$ cat src/rtl/img_rsz_pxl_fwd_pkg.sv
// Shared types and constants for the resized-pixel forwarder.
package img_rsz_pxl_fwd_pkg;

  localparam int unsigned RszFwdOrderRaster = 0;
  localparam int unsigned RszFwdOrderFfs    = 1;

  typedef enum logic [1:0] {
    FwdIdle,
    FwdRun,
    FwdDrain
  } fwd_state_e;

endpackage

$ cat src/rtl/img_rsz_pxl_fwd_skid2.sv
// Generic 2-entry valid/ready buffer; head entry drives the output and holds until popped.
module img_rsz_pxl_fwd_skid2 #(
  parameter type T = logic
) (
  input  logic clk_i,
  input  logic rst_i,
  input  logic push_i,
  input  T     push_data_i,
  output logic full_o,
  output logic vld_o,
  input  logic rdy_i,
  output T     data_o
);

  logic [1:0] occ_q, occ_d;
  T           head_q, head_d, tail_q, tail_d;
  logic       pop;

  assign pop    = vld_o & rdy_i;
  assign vld_o  = (occ_q != 2'd0);
  assign full_o = (occ_q == 2'd2);
  assign data_o = head_q;

  always_comb begin
    occ_d  = occ_q;
    head_d = head_q;
    tail_d = tail_q;
    case ({push_i, pop})
      2'b10: begin
        if (occ_q == 2'd0) begin
          head_d = push_data_i;
          occ_d  = 2'd1;
        end else begin
          tail_d = push_data_i;
          occ_d  = 2'd2;
        end
      end
      2'b01: begin
        if (occ_q == 2'd2) head_d = tail_q;
        occ_d = occ_q - 2'd1;
      end
      // Only reachable at occupancy 1: the popped head is replaced in place.
      2'b11:   head_d = push_data_i;
      default: ;
    endcase
  end

  always_ff @(posedge clk_i or posedge rst_i) begin
    if (rst_i) begin
      occ_q  <= 2'd0;
      head_q <= '0;
      tail_q <= '0;
    end else begin
      occ_q  <= occ_d;
      head_q <= head_d;
      tail_q <= tail_d;
    end
  end

endmodule

$ cat src/rtl/img_rsz_pxl_fwd.sv
// Resized-pixel forwarder: flushes executed blocks in raster or first-set order into a 2-entry
// skid buffer. Optional statistics counters are enabled by defining IMG_RSZ_FWD_STAT_EN.
module img_rsz_pxl_fwd
  import img_rsz_pxl_fwd_pkg::*;
#(
  parameter int unsigned RSZ_W     = 4,
  parameter int unsigned RSZ_H     = 4,
  parameter int unsigned COLOR_NUM = 3,
  parameter int unsigned COLOR_W   = 8,
  parameter int unsigned FWD_ORDER = 0,
  localparam int unsigned X_W      = $clog2(RSZ_W),
  localparam int unsigned Y_W      = $clog2(RSZ_H),
  localparam int unsigned CNT_W    = $clog2(RSZ_W * RSZ_H + 1),
  localparam int unsigned PXL_W    = COLOR_NUM * COLOR_W
) (
  input  logic                              clk_i,
  input  logic                              rst_i,
  input  logic                              frm_start_i,
  input  logic [RSZ_H-1:0][RSZ_W-1:0]       blk_is_exec_i,
  input  logic [PXL_W-1:0]                  flush_rsz_pxl_data_i,
  output logic [RSZ_W-1:0]                  flush_blk_x_msk_o,
  output logic [RSZ_H-1:0]                  flush_blk_y_msk_o,
  output logic                              flush_vld_o,
  output logic [PXL_W-1:0]                  rsz_pxl_data_o,
  output logic [X_W-1:0]                    rsz_pxl_x_o,
  output logic [Y_W-1:0]                    rsz_pxl_y_o,
  output logic                              rsz_pxl_last_o,
  output logic                              rsz_pxl_vld_o,
  input  logic                              rsz_pxl_rdy_i,
  output logic                              fwd_busy_o
`ifdef IMG_RSZ_FWD_STAT_EN
  ,
  output logic [15:0]                       frm_cnt_o,
  output logic [15:0]                       stall_cnt_o
`endif
);

  localparam logic [CNT_W-1:0] CntLast = CNT_W'(RSZ_W * RSZ_H - 1);

  typedef struct packed {
    logic [PXL_W-1:0] data;
    logic [X_W-1:0]   x;
    logic [Y_W-1:0]   y;
    logic             last;
  } rsz_fwd_ent_t;

  if ((FWD_ORDER != RszFwdOrderRaster) && (FWD_ORDER != RszFwdOrderFfs)) begin : gen_order_chk
    $error("img_rsz_pxl_fwd: FWD_ORDER must be 0 (raster) or 1 (first-set)");
  end

  fwd_state_e       state_q, state_d;
  logic [CNT_W-1:0] cnt_q, cnt_d;
  logic             arm, skid_full, cand_vld;
  logic [X_W-1:0]   cand_x;
  logic [Y_W-1:0]   cand_y;
  rsz_fwd_ent_t     push_ent, out_ent;

  assign arm = (state_q == FwdIdle) & frm_start_i;

  if (FWD_ORDER == RszFwdOrderFfs) begin : gen_ffs
    // Scan from the highest index down so the lowest Y, then lowest X, wins.
    always_comb begin
      cand_vld = 1'b0;
      cand_x   = '0;
      cand_y   = '0;
      for (int y = int'(RSZ_H) - 1; y >= 0; y--) begin
        for (int x = int'(RSZ_W) - 1; x >= 0; x--) begin
          if (blk_is_exec_i[y][x]) begin
            cand_vld = 1'b1;
            cand_x   = X_W'(x);
            cand_y   = Y_W'(y);
          end
        end
      end
    end
  end else begin : gen_raster
    localparam logic [X_W-1:0] XMax = X_W'(RSZ_W - 1);
    localparam logic [Y_W-1:0] YMax = Y_W'(RSZ_H - 1);

    logic [X_W-1:0] cur_x_q, cur_x_d;
    logic [Y_W-1:0] cur_y_q, cur_y_d;

    assign cand_vld = blk_is_exec_i[cur_y_q][cur_x_q];
    assign cand_x   = cur_x_q;
    assign cand_y   = cur_y_q;

    always_comb begin
      cur_x_d = cur_x_q;
      cur_y_d = cur_y_q;
      if (arm) begin
        cur_x_d = '0;
        cur_y_d = '0;
      end else if (flush_vld_o) begin
        if (cur_x_q == XMax) begin
          cur_x_d = '0;
          cur_y_d = (cur_y_q == YMax) ? '0 : cur_y_q + 1'b1;
        end else begin
          cur_x_d = cur_x_q + 1'b1;
        end
      end
    end

    always_ff @(posedge clk_i or posedge rst_i) begin
      if (rst_i) begin
        cur_x_q <= '0;
        cur_y_q <= '0;
      end else begin
        cur_x_q <= cur_x_d;
        cur_y_q <= cur_y_d;
      end
    end
  end

  assign flush_vld_o = (state_q == FwdRun) & ~skid_full & cand_vld;

  always_comb begin
    flush_blk_x_msk_o = '0;
    flush_blk_y_msk_o = '0;
    if (flush_vld_o) begin
      flush_blk_x_msk_o[cand_x] = 1'b1;
      flush_blk_y_msk_o[cand_y] = 1'b1;
    end
  end

  always_comb begin
    state_d = state_q;
    cnt_d   = cnt_q;
    unique case (state_q)
      FwdIdle: begin
        if (arm) begin
          state_d = FwdRun;
          cnt_d   = '0;
        end
      end
      FwdRun: begin
        if (flush_vld_o) begin
          cnt_d = cnt_q + 1'b1;
          if (cnt_q == CntLast) state_d = FwdDrain;
        end
      end
      FwdDrain: begin
        if (!rsz_pxl_vld_o) state_d = FwdIdle;
      end
      default: state_d = FwdIdle;
    endcase
  end

  always_ff @(posedge clk_i or posedge rst_i) begin
    if (rst_i) begin
      state_q <= FwdIdle;
      cnt_q   <= '0;
    end else begin
      state_q <= state_d;
      cnt_q   <= cnt_d;
    end
  end

  assign push_ent.data = flush_rsz_pxl_data_i;
  assign push_ent.x    = cand_x;
  assign push_ent.y    = cand_y;
  assign push_ent.last = (cnt_q == CntLast);

  img_rsz_pxl_fwd_skid2 #(
    .T (rsz_fwd_ent_t)
  ) u_skid (
    .clk_i       (clk_i),
    .rst_i       (rst_i),
    .push_i      (flush_vld_o),
    .push_data_i (push_ent),
    .full_o      (skid_full),
    .vld_o       (rsz_pxl_vld_o),
    .rdy_i       (rsz_pxl_rdy_i),
    .data_o      (out_ent)
  );

  assign rsz_pxl_data_o = out_ent.data;
  assign rsz_pxl_x_o    = out_ent.x;
  assign rsz_pxl_y_o    = out_ent.y;
  assign rsz_pxl_last_o = out_ent.last;
  assign fwd_busy_o     = (state_q != FwdIdle);

`ifdef IMG_RSZ_FWD_STAT_EN
  logic [15:0] frm_cnt_q, stall_cnt_q;

  always_ff @(posedge clk_i or posedge rst_i) begin
    if (rst_i) begin
      frm_cnt_q   <= '0;
      stall_cnt_q <= '0;
    end else begin
      if (rsz_pxl_vld_o & rsz_pxl_rdy_i & rsz_pxl_last_o) frm_cnt_q <= frm_cnt_q + 16'd1;
      if (arm) begin
        stall_cnt_q <= '0;
      end else if (rsz_pxl_vld_o & ~rsz_pxl_rdy_i & (stall_cnt_q != 16'hFFFF)) begin
        stall_cnt_q <= stall_cnt_q + 16'd1;
      end
    end
  end

  assign frm_cnt_o   = frm_cnt_q;
  assign stall_cnt_o = stall_cnt_q;
`endif

endmodule
$ cat config.mk
export PLATFORM = asap7
export DESIGN_NAME = img_rsz_pxl_fwd
export DESIGN_NICKNAME = d
export VERILOG_FILES = /design/src/rtl/img_rsz_pxl_fwd_pkg.sv /design/src/rtl/img_rsz_pxl_fwd_skid2.sv /design/src/rtl/img_rsz_pxl_fwd.sv
export SDC_FILE = /design/constraint.sdc
export NUM_CORES = 1
export LEC_CHECK = 0
export ABC_CLOCK_PERIOD_IN_PS = 340
export BUFFER_PORTS_ARGS = -buffer_cell BUFx2_ASAP7_75t_R
export CORE_ASPECT_RATIO = 1.75
export CORE_MARGIN = 3
export CORE_UTILIZATION = 58
export CORNER = BC
export DETAILED_ROUTE_END_ITERATION = 10
export PLACE_DENSITY = 0.89
export SLEW_MARGIN = 0
export SYNTH_ARGS = -nofsm -noshare
export SYNTH_HDL_FRONTEND = slang
export SYNTH_SLANG_ARGS = --single-unit
$ cat constraint.sdc
# times in ps, capacitances in fF
create_clock -name clk_i -period 340 [get_ports clk_i]
set_clock_uncertainty 15 [all_clocks]
set_input_delay 34 -clock clk_i [delete_from_list [all_inputs] [get_ports clk_i]]
set_output_delay 34 -clock clk_i [all_outputs]
set_load 2 [all_outputs]
==> results of run 1 <==
power by group:
| part | switching (mW) | internal, mW |
|---|---|---|
| combinational | 0.986 | 0.792 |
| clock | 0.112 | 0.107 |
| sequential | 0.0724 | 0.572 |
| total | 1.17 | 1.47 |
how the worst min path moves through the flow:
stage / to / slack, ps / cells past startpoint
2_1_floorplan: state_q[0]$_DFFE_PP0P_ / 26 / 2
3_3_place_gp: cnt_q[4]$_DFFE_PP0P_ / 33 / 2
3_5_place_dp: u_skid.tail_q[0]$_DFFE_PP0P_ / 33 / 2
4_1_cts: state_q[0]$_DFFE_PP0P_ / 0.7 / 4
5_1_grt: state_q[0]$_DFFE_PP0P_ / 0.5 / 4
6_report: state_q[0]$_DFFE_PP0P_ / 2 / 4
routing by layer:
metal  GRT usage (%)  up-vias  share of wire [%]
M5              2.39        2                4.7
M3              14.8      442                 53
M1                 -     1930                  -
M7                 0        -                  0
M4              3.00       77                 13
M2              12.8     2843                 29
M6                 0        0                  0
cell usage after synthesis (4+ instances only):
library cell  count  area, um^2
OR4x1            29        2.96
AO21x1            6       0.525
NAND2x1          17        1.49
BUFx2            23        1.68
OR3x1            32        2.80
BUFx3            13        1.14
AND2x2           11       0.962
NOR2x1            6       0.525
AO31x2           57        13.3
DFFASRHQNx1      71        26.9
AO32x1            8       0.933
OA21x2           36        3.67
INVx1            79        3.46
AND3x1           36        3.15
OR2x2             5       0.437
OA211x2          12        1.40
BUFx6f            4       0.583
AOI21x1           6       0.700
sequential cells by signal, summed over array words and instances (netlist names):
signal	flops
u_skid.tail_q	29
cand_y	2
u_skid.data_o	29
cand_x	2
state_q	2
u_skid.occ_q	2
cnt_q	5
final cells by class:
cell class                 instances  area [um^2]
clock buffer                      13         1.47
clock inverter                     2        0.175
fill                             547         35.4
inverter                          81         3.59
multi-input combinational        282         36.1
sequential                        71         26.9
tap                              106         3.09
tie                               71         3.11
timing repair buffer             122         9.20
worst max-delay path, stage by stage, from the launching register on:
cell and delay [ps]:
DFFASRHQNx1 40, BUFx3 30, NAND2x1 21, OA211x2 25
NOR3x1 17, OA21x2 47, AND2x2 29, BUFx2 17
kinds of logic (layout without fill, tap and decap cells):
kind of cell	count (synthesis)	in the layout	synth area share [%]
simple gates	146	146	19.4
compound gates	135	135	31.3
buf+inv	124	218	11.0
flops	71	71	38.0
other cells	1	71	0.0618
xor+xnor	1	1	0.227
==> impl_metrics.yaml, run 1 <==
outcome:
  status: "finished clean"
sta:
  fin_setup_tns_ps: 0
  slew_viol_final: 0
  setup_viol: 0
  max_slew_margin_pct: 21.6
  fin_hold_ws_ps: 2.23
  fmax_ghz: 3.03
  rsz0062_at_grt: "false"
  finalCriticalPeriod_ps: 330
  finalHoldViolCount: 0
  final.setup.worst_slack_ps: 9.65
  period_share_pct: 97.2
  worstMarginPinSlew_ps: 251
clocking:
  ctsHoldBuffers: 26
  cts_tree: "built"
  cts_inserted_buffers: 9
  cts_sinks: 71
  cts_setup_buffers: 0
  clock_path_buffers: 2
  htreeDepth: 3
  root_buffer: "BUFx4"
  clk_pin_slew_ps: 17
  ctsResizeCount: 0
  clk-insertion-delay-late_ps: 47
drt:
  vias: 5294
  wl_m4_um: 224
  dr.pass1.iters: 4
  drt-total-wl_um: 1710
  ant_nets: 0
  post_drt_via_cell_ratio: 7.08
  wl_per_cell_um: 2.28
  routedLengthm2_um: 499
  drc: 0
  m3_length_um: 903
  drtIter0Drc: 172
power:
  p_leak_nw: 38.2
  finalPower_mw: 2.64
  power_density_nw_per_um2: 31600
  ir_drop_v: 0.0103
final_layout:
  stdcell_area_um2: 83.6
  n_antenna_cell: 0
  mostFrequentLayoutCells: "BUFx2, INVx1, DFFASRHQNx1, TIEHIx1, AO31x2"
  area_growth_pct: 18.1
  final_common_cell: "BUFx2"
  final_nets: 682
  fin_util_pct: 70.3
  drive_gt1_share_pct: 42.8
  fin_cells: 748
worst_setup_path:
  required_ps: 291
  timing.critical_path.from: "cand_y[1]$_DFFE_PP0P_"
  cp-endpoint: "flush_blk_x_msk_o[1]"
  rr_worst_depth: 8
  worstSetupPathType: "reg2out"
  cp_max_fo: 30
  crit_path_start_kind: "flop"
  r2r_start: "cand_y[1]$_DFFE_PP0P_"
  r2r_end: "u_skid.data_o[0]$_DFFE_PP0P_"
  arrival_ps: 281
  reg2reg_slack_ps: 44
  endpoint_kind: "primary output"
placement:
  hpwl_um: 1240
  place_ws_ps: 63.1
  placed_area_um2: 80.1
  gp_congestion: 0.562
  io_buffers: 83
  dp_cells: 707
grt:
  grt_pass1_vias: 5036
  gr-total-overflow: 0
  grtUsageTotal_pct: 6.84
  grt_pass1_wl_um: 2670
  grt_max_degree: 72
synth:
  syn_inst: 478
  seq_area_frac_synth_pct: 38.0
  avgSynthCellArea_um2: 0.148
  netlist_area_um2: 70.8
  yosys_register_bits: 71
  post_synth_num_cell_types: 34
  yosys_warnings: 1
  synthFlopType: "DFFASRHQNx1"
  synth-async-reset-ratio_pct: 100
hold_path:
  hold_start: "frm_start_i"
  hold_class: "in2reg"
floorplanning:
  start_util_pct: 59.5
  core-area_um2: 119
  die_area_um2: 296
  ios: 84
  die_h_um: 20.6
  die_x_um: 14.4
  rows: 53
flow_run:
  max_cap_violations: 0
(Power assumes the default switching activity.)
==> inputs of run 2 (changes only) <==
Settings changed: ABC_CLOCK_PERIOD_IN_PS 340 to 370, CAP_MARGIN from default to 30, GPL_TIMING_DRIVEN from default to 0.
Clock period 340 ps to 370 ps, I/O delays scaled along.
==> run 2 against run 1 <==
Effect of this change:
- cell area grew 4.1%
- sequential share of layout area shrank 1.3 points
- first-iteration DRC count shrank 45%
- wire length grew 2.2%
==> impl_metrics.yaml, run 2 (synthesized netlist as in run 1, its figures left out) <==
outcome:
  status: "finished clean"
sta:
  slew_viol_final: 0
  max_slew_margin_pct: 58.7
  rsz0062_at_grt: "false"
  fin_setup_tns_ps: 0
  final.setup.worst_slack_ps: 41.3
  fmax_ghz: 3.04
  finalHoldViolCount: 0
  setup_viol: 0
  period_share_pct: 88.8
  finalCriticalPeriod_ps: 329
  worstMarginPinSlew_ps: 132
worst_setup_path:
  r2r_end: "u_skid.data_o[13]$_DFFE_PP0P_"
  cp_max_fo: 10
  arrival_ps: 277
  r2r_start: "cand_y[0]$_DFFE_PP0P_"
  required_ps: 318
  worstSetupPathType: "reg2out"
  endpoint_kind: "primary output"
  reg2reg_slack_ps: 100
  rr_worst_depth: 7
  crit_path_start_kind: "flop"
clocking:
  root_buffer: "BUFx4"
  ctsHoldBuffers: 26
  clk-insertion-delay-late_ps: 47
  cts_tree: "built"
  htreeDepth: 3
  cts_sinks: 71
  ctsResizeCount: 0
  clk_pin_slew_ps: 16
  clock_path_buffers: 2
  cts_setup_buffers: 0
  cts_inserted_buffers: 9
placement:
  gp_congestion: 0.565
  io_buffers: 83
  hpwl_um: 1390
  place_ws_ps: 95.0
drt:
  dr.pass1.iters: 4
  post_drt_via_cell_ratio: 7.03
  routedLengthm2_um: 493
  wl_m4_um: 213
  drtIter0Drc: 94
  ant_nets: 0
  drc: 0
  wl_per_cell_um: 2.24
  vias: 5479
  m3_length_um: 941
  drt-total-wl_um: 1750
final_layout:
  drive_gt1_share_pct: 45.5
  final_nets: 714
  area_growth_pct: 22.9
  mostFrequentLayoutCells: "BUFx2, INVx1, DFFASRHQNx1, TIEHIx1, AO31x2"
  fill_cells: 494
  n_antenna_cell: 0
  final_common_cell: "BUFx2"
floorplanning:
  start_util_pct: 59.5
  die_area_um2: 296
  core-area_um2: 119
  ios: 84
  rows: 53
  die_x_um: 14.4
  die_h_um: 20.6
power:
  switching_share_pct: 42.9
  clockPowerShare_pct: 8.0
  internal_power_mw: 1.47
  pwr-share-comb_pct: 69.1
  ir_drop_v: 0.0112
  p_leak_nw: 41.3
  pwr-share-seq_pct: 22.9
  power_density_nw_per_um2: 29600
  switchingPower_mw: 1.11
grt:
  grtUsageTotal_pct: 7.01
  grt_max_degree: 37
  grt_pass1_wl_um: 2700
  gr-total-overflow: 0
  grt_pass1_vias: 5289
flow_run:
  max_cap_violations: 0
hold_path:
  hold_class: "in2reg"
  holdPathEnd: "state_q[0]$_DFFE_PP0P_"
  hold_depth: 4
  hold_start: "frm_start_i"
## run 2: changes by cell type in the layout (fill, tap and decap cells not counted), sizes merged
cell  change
BUF      +31
## run 2: worst max-delay path by stage
stage                     startpoint              endpoint  slack, ps  cells after the start
2_1_floorplan  cand_y[1]$_DFFE_PP0P_  flush_blk_y_msk_o[0]        117                      8
3_3_place_gp   cand_y[1]$_DFFE_PP0P_  flush_blk_y_msk_o[3]         96                      9
3_5_place_dp   cand_y[1]$_DFFE_PP0P_  flush_blk_y_msk_o[3]         95                      9
4_1_cts        cand_y[1]$_DFFE_PP0P_  flush_blk_y_msk_o[3]         42                      9
5_1_grt        cand_y[1]$_DFFE_PP0P_  flush_blk_y_msk_o[0]         34                      9
6_report       cand_y[1]$_DFFE_PP0P_  flush_blk_y_msk_o[0]         41                      9
## run 2: through the flow
| stage | std cells | cell area, um^2 | utilization [%] | power (mW) | hold slack (ps) |
|---|---|---|---|---|---|
| 2_1_floorplan | 548 | 73.9 | - | 2.08 | 29.2 |
| 3_3_place_gp | 737 | 83.0 | 69.8 | 2.32 | 32.5 |
| 3_5_place_dp | 738 | 83.3 | 70.0 | 2.35 | 33.3 |
| 4_1_cts | 778 | 87.0 | 73.1 | 2.57 | 0.00108 |
| 5_1_grt | 779 | 87.0 | 73.1 | 2.65 | 3.60 |
| 6_report | 779 | 87.0 | 73.1 | 2.58 | 4.86 |
## run 2: cell type report
type / count / area (um^2) / share of cell area [%]
Multi-Input combinational cell: 282 / 36.1 / 41.5
Sequential cell: 71 / 26.9 / 30.9
Timing Repair Buffer: 111 / 8.34 / 9.58
Buffer: 43 / 4.18 / 4.81
Inverter: 81 / 3.59 / 4.12
Tie cell: 71 / 3.11 / 3.57
Tap cell: 106 / 3.09 / 3.55
Clock buffer: 12 / 1.56 / 1.79
Clock inverter: 2 / 0.160 / 0.184
## run 2: worst max-delay path, cell delays in order (launching register included)
cell         delay [ps]
DFFASRHQNx1          44
BUFx6f               18
BUFx12f              16
NAND2x2               6
OA211x2              28
OA33x2               33
AOI21x1              22
AND2x4               23
AND3x1               19
BUFx2                16
## run 2: power groups by stage
stage / Combinational, mW / Clock, mW / Sequential, mW
2_1_floorplan: 1.49 / 0 / 0.590
3_3_place_gp: 1.73 / 0 / 0.596
3_5_place_dp: 1.76 / 0 / 0.597
4_1_cts: 1.77 / 0.209 / 0.589
5_1_grt: 1.84 / 0.217 / 0.594
6_report: 1.78 / 0.207 / 0.589
## run 2: layer usage
layer	global-route usage (%)	vias up	part of all wire (%)
M7	0	-	0
M6	0	0	0
M5	2.97	2	5.6
M4	3.04	77	12
M3	15.7	454	54
M2	12.1	2953	28
M1	-	1993	-
==> inputs of run 3 (changes only) <==
Settings changed: BUFFER_PORTS_ARGS -buffer_cell BUFx2_ASAP7_75t_R to default, CORE_UTILIZATION 58 to 60, DONT_BUFFER_PORTS from default to 1, PLACE_DENSITY 0.89 to 0.85.
==> run 3 against run 2 <==
Effect of this change:
- clock power about the same
- final cell count decreased by 6.9%
- sequential share of layout area increased by 1.5 points
- die area shrank 2.2%
- maximum frequency increased by 1.8%
==> impl_metrics.yaml, run 3 (synthesized netlist as in run 1, its figures left out) <==
final_layout:
  final_nets: 661
  fill_cells: 522
  final_common_cell: "BUFx2"
  fin_util_pct: 72.6
  mostFrequentLayoutCells: "BUFx2, INVx1, DFFASRHQNx1, TIEHIx1, AO31x2"
  n_antenna_cell: 0
  drive_gt1_share_pct: 40.9
  fin_cells: 725
  area_growth_pct: 17.4
  regArea_um2: 26.9
  multiInputGateArea_um2: 36.1
clocking:
  cts_tree: "built"
  cts_setup_buffers: 0
  ctsHoldBuffers: 57
  cts_sinks: 71
  clock_path_buffers: 2
  ctsResizeCount: 0
  root_buffer: "BUFx4"
  htreeDepth: 3
  clk_pin_slew_ps: 18
  cts_inserted_buffers: 9
  clk-insertion-delay-late_ps: 48
drt:
  ant_nets: 0
  wl_per_cell_um: 2.41
  post_drt_via_cell_ratio: 7.31
  vias: 5297
  drtIter0Drc: 112
  dr.pass1.iters: 4
  drt-total-wl_um: 1750
  drc: 0
floorplanning:
  die_h_um: 20.4
  ios: 84
  rows: 52
  start_util_pct: 61.8
  die_x_um: 14.2
  core-area_um2: 114
  die_area_um2: 289
sta:
  finalCriticalPeriod_ps: 323
  fin_setup_tns_ps: 0
  period_share_pct: 87.2
  max_slew_margin_pct: 79.4
  worstMarginPinSlew_ps: 65.9
  final.setup.worst_slack_ps: 47.2
  setup_viol: 0
  rsz0062_at_grt: "false"
  slew_viol_final: 0
  fmax_ghz: 3.10
  finalHoldViolCount: 0
grt:
  grt_max_degree: 41
  grtUsagem4_pct: 4.20
  grt_pass1_wl_um: 2660
  grt_pass1_vias: 4986
  gr-max-usage-layer: "M3"
  grtUsagem2_pct: 12.5
  grtUsageTotal_pct: 7.24
  grt_use_m3_pct: 16.0
  gr-total-overflow: 0
hold_path:
  hold_class: "in2reg"
  hold_start: "flush_rsz_pxl_data_i[16]"
worst_setup_path:
  worstSetupPathType: "reg2out"
  r2r_start: "cand_y[1]$_DFFE_PP0P_"
  endpoint_kind: "primary output"
  crit_path_start_kind: "flop"
  cp_max_fo: 10
  required_ps: 318
  timing.critical_path.from: "cand_y[1]$_DFFE_PP0P_"
  arrival_ps: 271
power:
  ir_drop_v: 0.00934
  finalPower_mw: 2.52
  p_leak_nw: 39.0
  power_density_nw_per_um2: 30300
placement:
  gp_congestion: 0.583
  dp_cells: 653
  place_ws_ps: 103
  hpwl_um: 1350
  io_buffers: 0
outcome:
  status: "finished clean"
flow_run:
  max_cap_violations: 0
## run 3: critical path: stages (launching register included)
cell and delay [ps]:
DFFASRHQNx1 45, BUFx6f 18, BUFx12f 16, NAND2x1 8, OA211x2 29, OA33x2 29
AOI21x1 22, AND2x4 25, AND3x1 25
## run 3: path summary, 6_finish.rpt
check	endpoint	slack, ps	cells after the start
hold / removal	u_skid.tail_q[21]$_DFFE_PP0P_	3	3
max in group asynchronous	u_skid.tail_q[8]$_DFFE_PP0P_	273	5
hold reg to reg	u_skid.tail_q[2]$_DFFE_PP0P_	34	2
setup reg to reg	u_skid.data_o[26]$_DFFE_PP0P_	86	10
setup / recovery	flush_blk_y_msk_o[1]	47	8
min in group asynchronous	u_skid.tail_q[21]$_DFFE_PP0P_	10	4
## run 3: through the flow
| step | hold slack, ps | cell area (um^2) |
|---|---|---|
| 6_report | 3.12 | 83.1 |
| 5_1_grt | 0.237 | 83.1 |
| 4_1_cts | 2.08 | 83.1 |
| 3_5_place_dp | 30.7 | 77.2 |
| 3_3_place_gp | 30.1 | 76.9 |
| 2_1_floorplan | 29.2 | 73.9 |
## run 3: area by class of cell
cell class                 instances  share of cell area, %
clock buffer                      13                   1.89
clock inverter                     2                  0.193
tap                              104                   3.65
buffer                            43                   5.03
sequential                        71                   32.4
timing repair buffer              58                   5.39
inverter                          81                   4.32
tie                               71                   3.74
multi-input combinational        282                   43.4
## run 3: where the power goes
| group | switching [mW] | internal [mW] |
|---|---|---|
| clock | 0.102 | 0.107 |
| combinational | 0.931 | 0.790 |
| sequential | 0.0643 | 0.525 |
## run 3: metal layers
metal	routed length, um	up-vias
M1	-	1888
M2	463	2899
M3	928	448
M4	290	60
M5	67	2
M6	0	0
M7	0	-
